`config.mk`:
```
export PLATFORM = asap7
export DESIGN_NAME = hex_scroll_ctrl
export DESIGN_NICKNAME = d
export VERILOG_FILES = /design/src/rtl/hex_scroll_ctrl.sv
export SDC_FILE = /design/constraint.sdc
export NUM_CORES = 1
export LEC_CHECK = 0
export ABC_CLOCK_PERIOD_IN_PS = 3150
export BUFFER_PORTS_ARGS = -buffer_cell BUFx2_ASAP7_75t_R
export CAP_MARGIN = 20
export CORE_ASPECT_RATIO = 1.75
export CORE_UTILIZATION = 41
export CORNER = WC
export DETAILED_ROUTE_END_ITERATION = 10
export PLACE_DENSITY_LB_ADDON = 0.12
export SLEW_MARGIN = 20
export SYNTH_ARGS = -nofsm -noshare
export SYNTH_HDL_FRONTEND = slang
export SYNTH_SLANG_ARGS = --single-unit
```
`constraint.sdc`:
```
# times in ps, capacitances in fF
create_clock -name clk -period 3150 [get_ports clk]
set_input_delay 472.5 -clock clk [delete_from_list [all_inputs] [get_ports clk]]
set_output_delay 472.5 -clock clk [all_outputs]
set_load 3 [all_outputs]
```
`src/rtl/hex_scroll_ctrl.sv`:
```
// ---------------------------------------------------------------------------
// hex_scroll_ctrl
//
// Scrolling message controller for a six-digit seven-segment display.
// A 16-entry nibble buffer holds the message. In RUN, a six-digit window
// slides across the message, one position per step. One step happens every
// (rate_sel+1) base ticks, and one base tick happens every TICK_DIV clocks.
// A message of six nibbles or fewer is shown left-justified and does not move.
//
// Ports
//   clk        : system clock, all state changes on the rising edge
//   reset      : synchronous active-high reset, highest priority
//   wr_en      : write wr_data into buffer[wr_addr] (accepted in any state)
//   wr_addr    : buffer write index (4 bits)
//   wr_data    : nibble to store (4 bits)
//   len        : message length 1..16, sampled when start is accepted
//   rate_sel   : step interval of (rate_sel+1) base ticks, sampled on start
//   start      : begin scrolling (accepted only in IDLE with a legal len)
//   stop       : return to IDLE (wins over start)
//   pause      : toggle between RUN and PAUSE
//   busy       : high while in RUN or PAUSE
//   d0..d5     : nibble for HEX0..HEX5 (HEX5 is the leftmost digit)
//   blank      : bit k high blanks HEXk
//   wrap_pulse : one-cycle pulse after the window position returns to 0
//
// All outputs come straight from registers.
// ---------------------------------------------------------------------------

// Runtime invariants of the scroll controller, kept apart from the datapath.
module hex_scroll_ctrl_chk (
    input  logic       clk,
    input  logic       reset,
    input  logic       busy,
    input  logic       wrap_pulse,
    input  logic [3:0] pos,
    input  logic [4:0] len
);

    // A wrap can only be reported while a scroll is active.
    a_wrap_busy: assert property (@(posedge clk) disable iff (reset)
        wrap_pulse |-> busy);

    // In scrolling mode the window position is always inside the message.
    a_pos_range: assert property (@(posedge clk) disable iff (reset)
        (busy && (len > 5'd6)) |-> ({1'b0, pos} < len));

    // A short message never moves.
    a_static_pos: assert property (@(posedge clk) disable iff (reset)
        (busy && (len <= 5'd6)) |-> (pos == 4'd0));

endmodule

module hex_scroll_ctrl #(
    parameter int TICK_DIV = 25000000,
    parameter int DEPTH    = 16
) (
    input  logic       clk,
    input  logic       reset,
    input  logic       wr_en,
    input  logic [3:0] wr_addr,
    input  logic [3:0] wr_data,
    input  logic [4:0] len,
    input  logic [1:0] rate_sel,
    input  logic       start,
    input  logic       stop,
    input  logic       pause,
    output logic       busy,
    output logic [3:0] d0,
    output logic [3:0] d1,
    output logic [3:0] d2,
    output logic [3:0] d3,
    output logic [3:0] d4,
    output logic [3:0] d5,
    output logic [5:0] blank,
    output logic       wrap_pulse
);

    localparam int PW = (TICK_DIV > 1) ? $clog2(TICK_DIV) : 1;
    localparam logic [PW-1:0] PRESC_MAX = PW'(TICK_DIV - 1);

    typedef enum logic [1:0] {
        ST_IDLE  = 2'd0,
        ST_RUN   = 2'd1,
        ST_PAUSE = 2'd2
    } state_t;

    state_t                 state_r;
    state_t                 state_nxt;
    logic [DEPTH-1:0][3:0]  buf_r;
    logic [4:0]             len_r;
    logic [4:0]             len_nxt;
    logic [1:0]             rate_r;
    logic [1:0]             rate_nxt;
    logic [3:0]             pos_r;
    logic [3:0]             pos_nxt;
    logic [PW-1:0]          presc_r;
    logic [PW-1:0]          presc_nxt;
    logic [1:0]             tick_r;
    logic [1:0]             tick_nxt;
    logic                   wrap_nxt;
    logic                   len_ok_s;
    logic                   start_ok_s;
    logic                   base_tick_s;
    logic                   step_s;
    logic [5:0][3:0]        disp_s;
    logic [5:0]             blank_s;
    logic [5:0][3:0]        d_r;
    logic [5:0]             blank_r;
    logic                   busy_r;
    logic                   wrap_r;

    // Returns {blank, nibble} for digit k given the window position and
    // message length. For long messages the window index wraps around the
    // message; since pos < len and the offset is at most 5 while len > 6,
    // a single conditional subtraction is a full modulo.
    function automatic logic [4:0] disp_nibble(
        input logic [DEPTH-1:0][3:0] b,
        input logic [3:0]            p,
        input logic [4:0]            ln,
        input logic [2:0]            k
    );
        logic [4:0] off;
        logic [4:0] idx;
        logic [4:0] res;
        off = 5'd5 - {2'b00, k};
        idx = {1'b0, p} + off;
        if (ln > 5'd6) begin
            if (idx >= ln) begin
                idx = idx - ln;
            end else begin
                idx = idx;
            end
            res = {1'b0, b[idx[3:0]]};
        end else if (off < ln) begin
            res = {1'b0, b[off[3:0]]};
        end else begin
            res = {1'b1, 4'h0};
        end
        return res;
    endfunction

    assign len_ok_s = (len != 5'd0) && (len <= 5'd16);

    // Next-state logic: stop beats start and pause, start only from IDLE.
    always_comb begin
        state_nxt  = state_r;
        start_ok_s = 1'b0;
        case (state_r)
            ST_IDLE: begin
                if (start && !stop && len_ok_s) begin
                    state_nxt  = ST_RUN;
                    start_ok_s = 1'b1;
                end else begin
                    state_nxt = ST_IDLE;
                end
            end
            ST_RUN: begin
                if (stop) begin
                    state_nxt = ST_IDLE;
                end else if (pause) begin
                    state_nxt = ST_PAUSE;
                end else begin
                    state_nxt = ST_RUN;
                end
            end
            ST_PAUSE: begin
                if (stop) begin
                    state_nxt = ST_IDLE;
                end else if (pause) begin
                    state_nxt = ST_RUN;
                end else begin
                    state_nxt = ST_PAUSE;
                end
            end
            default: begin
                state_nxt = ST_IDLE;
            end
        endcase
    end

    // Prescaler, base-tick counter and window position update.
    always_comb begin
        len_nxt     = len_r;
        rate_nxt    = rate_r;
        pos_nxt     = pos_r;
        presc_nxt   = presc_r;
        tick_nxt    = tick_r;
        wrap_nxt    = 1'b0;
        base_tick_s = 1'b0;
        step_s      = 1'b0;
        if (start_ok_s) begin
            len_nxt   = len;
            rate_nxt  = rate_sel;
            pos_nxt   = 4'd0;
            presc_nxt = '0;
            tick_nxt  = 2'd0;
        end else if (state_r == ST_RUN) begin
            base_tick_s = (presc_r == PRESC_MAX);
            if (base_tick_s) begin
                presc_nxt = '0;
                if (tick_r == rate_r) begin
                    tick_nxt = 2'd0;
                    step_s   = 1'b1;
                end else begin
                    tick_nxt = tick_r + 2'd1;
                end
            end else begin
                presc_nxt = presc_r + PW'(1);
            end
            // Short messages are static: the step is swallowed.
            if (step_s && (len_r > 5'd6)) begin
                if ({1'b0, pos_r} == (len_r - 5'd1)) begin
                    pos_nxt  = 4'd0;
                    // A stop in the same cycle ends the scroll silently.
                    wrap_nxt = (state_nxt != ST_IDLE);
                end else begin
                    pos_nxt = pos_r + 4'd1;
                end
            end else begin
                pos_nxt = pos_r;
            end
        end else begin
            pos_nxt = pos_r;
        end
    end

    // Display image for the coming cycle, read from the buffer before any
    // same-cycle write lands.
    always_comb begin
        disp_s  = '0;
        blank_s = '0;
        for (int k = 0; k < 6; k++) begin
            {blank_s[k], disp_s[k]} = disp_nibble(buf_r, pos_nxt, len_nxt, 3'(k));
        end
    end

    // FSM state register.
    always_ff @(posedge clk) begin
        if (reset) begin
            state_r <= ST_IDLE;
        end else begin
            state_r <= state_nxt;
        end
    end

    // Scroll datapath registers.
    always_ff @(posedge clk) begin
        if (reset) begin
            len_r   <= 5'd0;
            rate_r  <= 2'd0;
            pos_r   <= 4'd0;
            presc_r <= '0;
            tick_r  <= 2'd0;
        end else begin
            len_r   <= len_nxt;
            rate_r  <= rate_nxt;
            pos_r   <= pos_nxt;
            presc_r <= presc_nxt;
            tick_r  <= tick_nxt;
        end
    end

    // Message buffer, writable in every state.
    always_ff @(posedge clk) begin
        if (reset) begin
            buf_r <= '0;
        end else if (wr_en) begin
            buf_r[wr_addr] <= wr_data;
        end else begin
            buf_r <= buf_r;
        end
    end

    // Output registers: idle image, live image in RUN, frozen image in PAUSE.
    always_ff @(posedge clk) begin
        if (reset) begin
            d_r     <= '0;
            blank_r <= 6'h3F;
            busy_r  <= 1'b0;
            wrap_r  <= 1'b0;
        end else begin
            wrap_r <= wrap_nxt;
            if (state_nxt == ST_IDLE) begin
                d_r     <= '0;
                blank_r <= 6'h3F;
                busy_r  <= 1'b0;
            end else if (state_r != ST_PAUSE) begin
                d_r     <= disp_s;
                blank_r <= blank_s;
                busy_r  <= 1'b1;
            end else begin
                d_r     <= d_r;
                blank_r <= blank_r;
                busy_r  <= 1'b1;
            end
        end
    end

    assign busy       = busy_r;
    assign blank      = blank_r;
    assign wrap_pulse = wrap_r;
    assign d0         = d_r[0];
    assign d1         = d_r[1];
    assign d2         = d_r[2];
    assign d3         = d_r[3];
    assign d4         = d_r[4];
    assign d5         = d_r[5];

    hex_scroll_ctrl_chk u_chk (
        .clk        (clk),
        .reset      (reset),
        .busy       (busy_r),
        .wrap_pulse (wrap_r),
        .pos        (pos_r),
        .len        (len_r)
    );

endmodule

```
## After elaboration in Yosys (flattened, before gate mapping)

Cells that the tools add are included.

- Output and inout bits: 32
- Flip-flop bits (word level): 136
- Word-level logic and storage cells: 151
- Bits of input ports: 21

- Equal/unequal tests: 6
- Mux-type cells: 59
- Reduce and logical (&&, ||, !) cells: 14
- Magnitude comparators: 23
- Add/sub/neg operators: 15
- Bitwise operators: 3

Operator list:

| operator | number |
|---|---|
| 4-bit binary-select mux with 4-bit select | 6 |
| 4-bit two-way mux | 23 |
| 5-bit two-way mux | 13 |
| 64-bit bitwise mux | 1 |
| 4-bit by 5-bit < comparator with 1-bit output (second input constant) | 7 |
| 25-bit by 1-bit adder with 25-bit output (second input constant) | 1 |
| 25-bit equality test (second input constant) | 1 |
| 5-bit >= comparator | 5 |
| 25-bit two-way mux | 1 |
| 4-bit subtractor | 6 |
| 4-bit demux with 4-bit select | 1 |
| 4-bit by 2-bit adder with 5-bit output (second input constant) | 2 |
| 4-bit by 3-bit adder with 5-bit output (second input constant) | 2 |
| 5-bit by 3-bit greater-than comparator with 1-bit output (second input constant) | 2 |
| 1-bit by 5-bit < comparator with 1-bit output (first input constant) | 2 |
| 2-bit by 5-bit < comparator with 1-bit output (first input constant) | 2 |
| 3-bit by 5-bit < comparator with 1-bit output (first input constant) | 2 |
| 2-bit two-way mux | 5 |
| 1-bit two-way mux | 8 |
| 2-bit case mux with 3 select lines | 1 |
| 4-bit by 1-bit adder with 5-bit output (second input constant) | 1 |
| 4-bit by 5-bit equality test with 1-bit output | 1 |
| 4-bit by 5-bit >= comparator with 1-bit output | 1 |
| 5-bit <= comparator (second input constant) | 1 |
| 17 further kinds | 25 |

## Longest topological paths before layout

Gate-level depths: netlist (run 1).

- Depth after elaboration: 17
- Mapped depth: 27
- Mapped depth without buffers: 19

## Least setup slack after synthesis (run 1)

Ideal clock, no wire load.

- Path type: in2reg
- From: in len[0]
- To: reg d_r (netlist bit d0[2])
- Data required time: 3142.1 ps
- Setup time: 7.9 ps
- Path buffers: 3
- Cell stages on the path: 20
- Setup slack: 1728.1 ps
- Arrival time: 1414.0 ps
- Cell sequence: OR4x1 > XNOR2x2 > NAND2x1 > BUFx2 > AND2x2 > NAND2x1 > FAx1 > INVx1 > FAx1 > INVx1 > OR4x1 > BUFx6f > OR3x1 > OA211x2 > AND2x4 > OA211x2 > OA33x2 > AND4x1 > OA211x2 > BUFx6f

- Longest elaborated chain between the ends: 13
- Elaborated cells on any way between the ends: 23
- Classes of those cells: 2 x add/sub; 4 x order compare; 12 x mux; 5 x reduce/logical

RTL lines:

| element | line | source |
|---|---|---|
| start: declaration | 62 | `input logic [4:0] len,` |
| 5-bit <= comparator / 5-bit nonzero test (equally long branches) | 142 | `assign len_ok_s = (len != 5'd0) && (len <= 5'd16);` |
| 1-bit logical AND | 142 |  |
| 1-bit logical AND | 150 | `if (start && !stop && len_ok_s) begin` |
| 1-bit two-way mux | 150 |  |
| 1-bit two-way mux | 148 | `case (state_r)` |
| 4-bit two-way mux | 191 | `if (start_ok_s) begin` |
| 4-bit by 3-bit adder with 5-bit output | 126 | `idx = {1'b0, p} + off;` |
| 4-bit subtractor / 5-bit >= comparator (equally long branches) | 129, 128 |  |
| 4-bit two-way mux | 128 | `if (idx >= ln) begin` |
| 4-bit two-way mux | 127 | `if (ln > 5'd6) begin` |
| 4-bit binary-select mux with 4-bit select | 133 | `res = {1'b0, b[idx[3:0]]};` |
| 4-bit two-way mux (not written as such) | 133 |  |
| 5-bit two-way mux | 127 |  |
| end signal: assignment | 288 | `d_r <= disp_s;` |
| end signal: assignment | 292 | `d_r <= d_r;` |
| end: declaration | 107 | `logic [5:0][3:0] d_r;` |

Parallel ways exist; a longest one is shown, timed or not. The select of a mux whose other input is x is not followed.
A chain may end at the register's enable or synchronous reset.

## Worst setup path in the final report (run 1)

- From: in len[0]
- To: reg d_r (netlist bit d2[0])

- Longest elaborated chain between the ends: 13
- Elaborated cells on any way between the ends: 23
- Classes of those cells: 2 x add/sub; 4 x order compare; 12 x mux; 5 x reduce/logical

RTL lines:

| element | line |
|---|---|
| 5-bit <= comparator / 5-bit nonzero test (equally long branches) | 142 |
| 1-bit logical AND | 142 |
| 1-bit logical AND | 150 |
| 1-bit two-way mux | 150 |
| 1-bit two-way mux | 148 |
| 4-bit two-way mux | 191 |
| 4-bit by 2-bit adder with 5-bit output | 126 |
| 4-bit subtractor / 5-bit >= comparator (equally long branches) | 129, 128 |
| 4-bit two-way mux | 128 |
| 4-bit two-way mux | 127 |
| 4-bit binary-select mux with 4-bit select | 133 |
| 4-bit two-way mux (not written as such) | 133 |
| 5-bit two-way mux | 127 |

Parallel ways exist; a longest one is shown, timed or not. The select of a mux whose other input is x is not followed.

==> results.yml, run 1 <==
sta:
  fin_crit_ps: 1535
  finalSetupTns_ps: 0
  rsz0062_at_grt: "no"
  slew_viol_final: 0
  whs_ps: 96.6
  skew_ps: 13.6
  post-route-period-util_pct: 48.7
  fmax_ghz: 0.651
  max_slew_margin_pct: 23.0
  final-hold-violation-count: 0
  worst_pin_slew_ps: 247
  finalSetupViolations: 0
clocking:
  cts_buffers: 17
  clock_path_buffers: 2
  cts_htree_levels: 4
  ctsResizeCount: 0
  cts.sinks: 136
  clock_latency_ps: 121
  cts_setup_buffers: 0
  holdBufCountCts: 0
  cts_tree: "built"
  path_clk_slew_ps: 19
  clock-root-buffer: "BUFx8"
power_and_ir_drop:
  p_total_mw: 0.138
  total_leakage_power_nw: 2720
  ir_drop_mv: 0.447
  power_density_nw_per_um2: 722
global_routing:
  grtUsageTotal_pct: 13.6
  grt_max_degree: 40
  grt_pass1_wl_um: 8770
  grt_pass1_vias: 13300
  gr-total-overflow: 0
logic_synthesis:
  yosys.area_share.simple_pct: 30.9
  yosysWarnings: 1
  synth_common_cells: "NAND2x1, BUFx2, OA211x2"
  yosysTopAreaCell: "DFFHQNx1"
  syn_inst: 1662
  synthAdderAreaFrac_pct: 1.08
  yosysSeqAreaShare_pct: 21.2
  yosysMostFrequentCell: "NAND2x1"
  synth-xor-area-share_pct: 3.60
  synthArstFlopShare_pct: 0
  synth_flop_cell: "DFFHQNx1"
  syn_nets: 1691
  synth-compound-area-share_pct: 31.4
  synth_comb_area_leader: "compound AO/OA/AOI/OAI gates"
  ys_types: 51
  yosys-top-cells-area: "DFFHQNx1, NAND2x1, OA211x2, BUFx2, AO21x1"
  synth_top_area_share_pct: 21.2
  syn-cell-area_um2: 187
  synth.avg_cell_area_um2: 0.113
  synth_seq_cells: 136
routing:
  drc: 0
  vias: 15400
  postRouteAntennaNets: 0
  avgRoutedWirePerCell_um: 3.64
  avgViaCountPerCell: 8.79
  drt-m2-wl_um: 1900
  m4WireLength_um: 399
  drt_iter0_drc: 461
  dr_wl_m3_um: 3670
  dr.pass1.iters: 4
  totalWireLength_um: 6370
worst_setup_path:
  cp.arrival_ps: 1631
  end_kind: "flip-flop"
  cp_max_fo: 33
  r2r_start: "state_r[1]"
  cp_data_required_time_ps: 3246
  reg2reg_depth: 19
  slowest_stage: "BUFx2"
  rr_endpoint: "d0[2]"
  rrSetupSlack_ps: 1655
  worstSetupStartpointType: "primary input"
  path_cells: "BUFx2 > OR4x1 > XNOR2x2 > AND2x2 > AO21x1 > INVx1 > BUFx2 > OR3x1 > AO32x1 > AO211x2 > NAND3x1 > OA21x2 > BUFx2 > NAND2x1 > OA211x2 > OR4x1 > AO221x1 > OA211x2"
  worst_path_largest_cell_delay_ps: 146
  critPathKind: "primary input to flip-flop"
  worst_path_most_repeated_cell: "BUFx2"
floorplanning:
  core_area_um2: 452
  io_pins: 53
  num_rows: 104
  initial_utilization_pct: 41.5
  dieArea_um2: 550
  die_h_um: 30.3
  die_x_um: 18.2
status:
  status: "finished, final reports clean"
layout:
  ff_latch_area_um2: 39.7
  antennaDiodeCount: 0
  final_nets: 1558
  fillers: 2339
  drive_above_1_share_pct: 35.3
  synthToLayoutAreaGrowth_pct: 1.83
  multiInputGateArea_um2: 126
worst_hold_path:
  min_path_type: "flip-flop to flip-flop"
  min_to: "presc_r[1]"
  min_from: "presc_r[1]"
  hold_depth: 2
placed_design:
  portBuffers: 52
  place_congestion: 0.676
  dp_hpwl_um: 4830
flow_run:
  cap_violations: 0
-- worst max-delay path, delay by kind of cell --
family | cells | cell delay, ps
AO/OA/AOI/OAI | 7 | 484
AND/OR/NAND/NOR | 6 | 323
buffers and inverters | 4 | 263
XOR/XNOR | 1 | 64
-- layout make-up --
| class | count | share of cell area [%] |
|---|---|---|
| Inverter | 115 | 2.68 |
| Clock buffer | 21 | 3.41 |
| Tap cell | 208 | 3.18 |
| Sequential cell | 136 | 20.8 |
| Clock inverter | 10 | 1.00 |
| Multi-Input combinational cell | 1188 | 65.8 |
| Timing Repair Buffer | 71 | 3.20 |
-- sequential cells by signal (all words and copies together) (netlist names), 5 cells and up --
| register | count |
|---|---|
| buf_r | 64 |
| presc_r | 25 |
| blank | 6 |
| len_r | 5 |
-- layer usage --
metal  vias up  part of all wire [%]  track usage [%]
M7           -                  0.55            0.631
M6           6                 0.016           0.0235
M5           6                   5.7             5.59
M4         183                   6.3             2.29
M3         969                    58             32.6
M2        8635                    30             24.1
M1        5574                     -                -
-- worst max path at each step --
| stage | startpoint | to | slack [ps] | cells after the start |
|---|---|---|---|---|
| 2_1_floorplan | len[0] | d0[2] | 1728 | 20 |
| 3_3_place_gp | len[0] | d0[0] | 1527 | 19 |
| 3_5_place_dp | len[0] | d0[0] | 1519 | 19 |
| 4_1_cts | len[0] | d2[3] | 1634 | 18 |
| 5_1_grt | len[0] | d2[3] | 1600 | 18 |
| 6_report | len[0] | d2[0] | 1615 | 18 |
-- power breakdown --
group / internal (mW) / total, mW / switching [mW] / leakage, nW
clock network: 0.0368 / 0.0589 / 0.0219 / 163
logic: 0.0148 / 0.0356 / 0.0186 / 2210
registers: 0.0413 / 0.0434 / 0.00172 / 349
-- per-stage QoR --
| stage | instances | util (%) | instance area (µm²) | setup WS (ps) |
|---|---|---|---|---|
| 3_5_place_dp | 1710 | 40.0 | 181 | 1519 |
| 4_1_cts | 1741 | 41.9 | 189 | 1634 |
| 6_report | 1749 | 42.2 | 191 | 1615 |
| 2_1_floorplan | 1662 | - | 187 | 1728 |
| 3_3_place_gp | 1710 | 40.0 | 181 | 1527 |
| 5_1_grt | 1749 | 42.2 | 191 | 1600 |
-- layout by cell type, fill, tap and decap left out, types with 23 or more instances in the layout --
cell type	n
NOR2x1	23
INVx1	110
XNOR2x2	30
AND3x1	108
DFFHQNx1	136
OA21x2	41
BUFx2	63
OAI21x1	36
AND2x2	124
OR4x1	36
AO21x1	136
OR3x1	59
OA211x2	143
NAND2x1	215
-- logic make-up after synthesis --
family	after synthesis
xor gates and xnor gates	42
and+or+nand+nor	636
adders and majority gates	11
buffers and inverters	338
DFF	136
AOI/OAI and AO/OA	499
Note: power is estimated with default switching activity, not from simulation.
==> run 2, diff against run 1 <==
ABC_AREA = 1   (was default)
ABC_CLOCK_PERIOD_IN_PS = 1290   (was 3150)
clock period = 1290 ps   (was 3150 ps; I/O delays follow)
==> run 2 against run 1 <==
- combinational power grew to 3.2 times the previous value
- first-iteration DRC count down 32%
- clock power grew 140%
- hold slack better by 1.4 ps
- routed wire length grew 6.7%
==> results.yml, run 2 <==
status:
  status: "finished, final reports clean"
routing:
  drt_iter0_drc: 315
  dr.pass1.iters: 6
  drc: 0
  vias: 17200
  avgViaCountPerCell: 8.00
  avgRoutedWirePerCell_um: 3.17
  postRouteAntennaNets: 0
  totalWireLength_um: 6800
sta:
  worst_pin_slew_ps: 248
  timing.final.ws_setup_ps: 53.8
  fmax_ghz: 0.809
  skew_ps: 20.3
  fin_crit_ps: 1236
  whs_ps: 98.0
  post-route-period-util_pct: 95.8
  max_slew_margin_pct: 22.6
  finalSetupTns_ps: 0
  finalSetupViolations: 0
  slew_viol_final: 0
  final-hold-violation-count: 0
  rsz0062_at_grt: "no"
worst_setup_path:
  worst_path_largest_cell_delay_ps: 151
  cp.arrival_ps: 1322
  cp_data_required_time_ps: 1376
  path_cells: "NOR2x1 > AOI21x1 > INVx1 > NAND2x1 > NOR3x2 > AOI21x1 > NAND2x2 > BUFx2 > NAND2x2 > INVx2 > FAx1 > FAx1 > AOI21x1 > OAI21x1 > OR2x2 > NAND2x2 > INVx4 > AOI21x1 > OAI21x1 > AOI21x1 > OAI21x1 > AOI21x1"
  critPathTopFamily: "compound AO/OA/AOI/OAI gates"
  rrSetupSlack_ps: 54
  end_kind: "flip-flop"
  crit_buf_inv: 4
  reg2reg_depth: 22
  r2r_start: "len_r[1]"
  slowest_stage: "DFFHQNx1"
  worstSetupStartpointType: "flip-flop"
  rr_endpoint: "d3[2]"
  cp_max_fo: 16
  worst_path_most_repeated_cell: "AOI21x1"
  critPathKind: "flip-flop to flip-flop"
floorplanning:
  die_x_um: 19.5
  die_h_um: 32.6
  core_area_um2: 527
  dieArea_um2: 634
  num_rows: 112
  initial_utilization_pct: 41.5
  io_pins: 53
logic_synthesis:
  synth_seq_cells: 136
  yosysMostFrequentCell: "OAI21x1"
  synth_common_cells: "OAI21x1, NAND2x1, AOI21x1"
  syn_inst: 1981
  synth_top_area_share_pct: 18.1
  syn_nets: 2010
  syn-cell-area_um2: 219
  yosysSeqAreaShare_pct: 18.1
  ys_types: 39
  synthArstFlopShare_pct: 0
  yosys-top-cells-area: "DFFHQNx1, OAI21x1, AOI21x1, NAND2x1, NOR2x1"
  yosysWarnings: 1
  yosysTopAreaCell: "DFFHQNx1"
  synth.avg_cell_area_um2: 0.111
  synth_flop_cell: "DFFHQNx1"
clocking:
  cts.sinks: 136
  clock_path_buffers: 2
  holdBufCountCts: 0
  clock-root-buffer: "BUFx8"
  clock_latency_ps: 125
  cts_htree_levels: 4
  cts_tree: "built"
  cts_setup_buffers: 0
  cts_buffers: 17
  ctsResizeCount: 0
  path_clk_slew_ps: 22
global_routing:
  gr-total-overflow: 0
  grt_max_degree: 46
  grt_pass1_wl_um: 9840
  m2_usage_pct: 24.0
  grtUsageTotal_pct: 12.9
  m3_usage_pct: 31.9
  grt_use_m4_pct: 1.62
  grt_pass1_vias: 15500
  grt_busiest_layer: "M3"
placed_design:
  portBuffers: 52
  post-place-ws_ps: 25.9
  dp_hpwl_um: 5410
  place_congestion: 0.608
layout:
  top_register: "buf_r"
  drive_above_1_share_pct: 16.9
  final_cell_mix: "OAI21x1, NAND2x1, AOI21x1"
  synthToLayoutAreaGrowth_pct: 3.99
  utilization_pct: 43.2
  final_nets: 1938
  largest_reg_flops: 64
  antennaDiodeCount: 0
  final_common_cell: "OAI21x1"
worst_hold_path:
  min_from: "presc_r[13]"
  min_to: "presc_r[13]"
  hold_depth: 2
  min_path_type: "flip-flop to flip-flop"
flow_run:
  cap_violations: 0
power_and_ir_drop:
  ir_drop_mv: 1.30
  power_density_nw_per_um2: 1560
  total_leakage_power_nw: 2770
  p_total_mw: 0.355
## run 2: power by group
| group | switching (mW) | total, mW | internal, mW | leakage [nW] |
|---|---|---|---|---|
| combinational | 0.0808 | 0.113 | 0.0296 | 2260 |
| clock | 0.0560 | 0.139 | 0.0829 | 154 |
| sequential | 0.00163 | 0.103 | 0.101 | 349 |
## run 2: how the worst max path moves through the flow
stage | slack (ps) | end | from | depth (start not counted)
after floorplan | 162 | d4[0] | stop | 23
after detailed placement | 26 | d3[2] | stop | 22
after CTS | 61 | d3[2] | len_r[1] | 22
after global placement | 32 | d3[2] | stop | 22
after global routing | 16 | d3[2] | len_r[1] | 22
final | 54 | d3[2] | len_r[1] | 22
## run 2: area by class of cell
type                            instances  area, µm²
Clock buffer                           20       5.92
Clock inverter                         12       2.83
Fill cell                            2910        300
Inverter                              229       10.3
Multi-Input combinational cell       1414        153
Sequential cell                       136       39.7
Tap cell                              224       6.53
Timing Repair Buffer                  111       9.56
## run 2: cells by family (layout without fill, tap and decap cells)
family	after synthesis	after routing	share of synthesized area, %
adder cells (fa/ha/maj)	8	8	0.746
flip-flops	136	136	18.1
XOR/XNOR	21	21	1.54
AND/OR/NAND/NOR	582	582	25.1
AO/OA/AOI/OAI	803	803	42.4
buffers and inverters	431	372	12.0
## run 2: stage by stage
step                area (µm²)  cells
global route               228   2146
finish                     228   2146
floorplan                  219   1981
detailed placement         219   2112
CTS                        227   2144
global placement           218   2110
## run 2: per-layer routing
layer	part of all wire, %	up-vias	wire length [µm]
M5	3.8	2	257
M7	0	-	0
M1	-	6396	-
M6	0	2	0
M3	59	781	4030
M2	32	9869	2180
M4	4.9	111	335
## run 2: tightest hold or removal path, delay by kind of cell, from the launching register on
kind	cells	cell delay, ps
AO/OA/AOI/OAI	1	15
flip-flops	1	81
AND/OR/NAND/NOR	1	23
==> run 3, diff against run 2 <==
==> constraint.sdc (replaced) <==
# times in ps, capacitances in fF
create_clock -name clk -period 1290 [get_ports clk]
set_input_delay 129 -clock clk [delete_from_list [all_inputs] [get_ports clk]]
set_output_delay 129 -clock clk [all_outputs]
set_load 3 [all_outputs]
==> run 3 against run 2 <==
- first-iteration DRC count is 14% higher
- largest cell class unchanged
- combinational power is essentially flat
- clock skew fell by 1.3 ps
- die area unchanged
- critical path depth increased by 3
- power fell by 2.2%
- utilization is 0.25 points lower
- routed wire length fell by 0.12%
- clock-buffer cell count shrank 2
- sequential share of layout area rose by 0.10 points
- via count grew 0.24%
- non-clock buffer count decreased by 2
==> results.yml, run 3 (same netlist as run 2, synthesis figures left out) <==
routing:
  avgRoutedWirePerCell_um: 3.17
  dr_wl_m3_um: 4010
  drt-m2-wl_um: 2170
  vias: 17200
  totalWireLength_um: 6790
  avgViaCountPerCell: 8.02
  dr.pass1.iters: 4
  drc: 0
  top_layer: "M5"
  drt_iter0_drc: 359
  m4WireLength_um: 336
  postRouteAntennaNets: 0
global_routing:
  grt_max_degree: 36
  grt_pass1_wl_um: 9770
  grt_pass1_vias: 15400
  gr-total-overflow: 0
  grtUsageTotal_pct: 12.8
clocking:
  clock_latency_ps: 124
  cts_buffers: 17
  ctsResizeCount: 0
  cts_setup_buffers: 0
  cts_htree_levels: 4
  cts.sinks: 136
  holdBufCountCts: 0
  path_clk_slew_ps: 22
  cts_tree: "built"
  clock-root-buffer: "BUFx8"
  clock_path_buffers: 2
layout:
  final_nets: 1936
  antennaDiodeCount: 0
  synthToLayoutAreaGrowth_pct: 3.40
  top_register: "buf_r"
  final_cell_mix: "OAI21x1, NAND2x1, AOI21x1"
  largest_reg_flops: 64
  drive_above_1_share_pct: 16.8
  final_common_cell: "OAI21x1"
  fin_cells: 2144
  postLayoutCellArea_um2: 226
sta:
  final-hold-violation-count: 0
  skew_ps: 19.0
  finalSetupTns_ps: 0
  worst_pin_slew_ps: 247
  fmax_ghz: 0.841
  fin_crit_ps: 1189
  finalSetupViolations: 0
  rsz0062_at_grt: "no"
  max_slew_margin_pct: 22.9
  post-route-period-util_pct: 92.1
  slew_viol_final: 0
power_and_ir_drop:
  ir_drop_mv: 1.12
  power_density_nw_per_um2: 1530
  p_total_mw: 0.347
  total_leakage_power_nw: 2730
floorplanning:
  initial_utilization_pct: 41.5
  core_area_um2: 527
  die_x_um: 19.5
  dieArea_um2: 634
  io_pins: 53
  die_h_um: 32.6
  num_rows: 112
worst_setup_path:
  cp_max_fo: 9
  slowest_stage: "DFFHQNx1"
  worst_path_largest_cell_delay_ps: 105
  cp.arrival_ps: 1283
  worstSetupStartpointType: "flip-flop"
  end_kind: "flip-flop"
  rr_endpoint: "d0[0]"
  critPathKind: "flip-flop to flip-flop"
  reg2reg_depth: 25
  r2r_start: "presc_r[12]"
  rrSetupSlack_ps: 101
  cp_data_required_time_ps: 1384
  crit_buf_inv: 3
  critPathTopFamily: "simple AND/OR/NAND/NOR gates"
status:
  status: "finished, final reports clean"
placed_design:
  dpl_cell_area_um2: 218
  place_congestion: 0.628
  dp_cells: 2110
  dp_hpwl_um: 5450
  portBuffers: 52
worst_hold_path:
  hold_depth: 2
  min_path_type: "primary input to flip-flop"
  min_from: "rate_sel[1]"
  min_to: "rate_r[1]"
flow_run:
  cap_violations: 0
run 3: cell types whose count changed in the layout (fill, tap and decap cells not counted), moves of 2 or more:
cell          previous run  this run
BUFx3                    6        10
BUFx4f                   1         3
CKINVDCx5p33             3         1
INVx5                    1         3
BUFx6f                  13         7
BUFx10                   5         2
run 3: metrics by stage:
stage / utilization [%] / setup WS (ps) / hold slack (ps)
floorplan: - / 226 / 94.9
global placement: 41.3 / 103 / 98.1
detailed placement: 41.4 / 96.0 / 98.7
CTS: 42.9 / 93.4 / 58.4
global route: 42.9 / 45.1 / 58.3
finish: 42.9 / 101 / 63.6
run 3: per-layer routing:
metal | global-route usage [%] | up-vias
M1 | - | 6391
M2 | 23.8 | 9931
M3 | 31.6 | 770
M4 | 1.46 | 110
M5 | 3.87 | 0
M6 | 0 | 0
M7 | 0 | -
run 3: layout make-up:
class / count / area (µm²)
Clock buffer: 18 / 5.42
Tap cell: 224 / 6.53
Inverter: 229 / 10.3
Timing Repair Buffer: 109 / 9.04
Sequential cell: 136 / 39.7
Fill cell: 2807 / 301
Clock inverter: 14 / 2.55
Multi-Input combinational cell: 1414 / 153
run 3: where the power goes:
part           internal [mW]  total [mW]  switching, mW
registers              0.101       0.103        0.00166
clock network         0.0771       0.133         0.0555
logic                 0.0291       0.111         0.0800
run 3: how the worst max path moves through the flow:
stage | start | to | slack (ps) | cells past startpoint
3_3_place_gp | stop | d4[0] | 103 | 24
3_5_place_dp | stop | d4[0] | 96 | 24
4_1_cts | presc_r[12] | d0[1] | 93 | 25
6_report | presc_r[12] | d0[0] | 101 | 25
2_1_floorplan | stop | d4[0] | 226 | 23
5_1_grt | presc_r[12] | d0[0] | 45 | 25
run 3: worst reg2reg max path, delay by kind of cell (launching register included):
family | cells | stage delay (ps)
buf+inv | 3 | 160
fa+ha+maj | 2 | 114
compound gates | 7 | 260
flops | 1 | 105
simple gates | 13 | 523
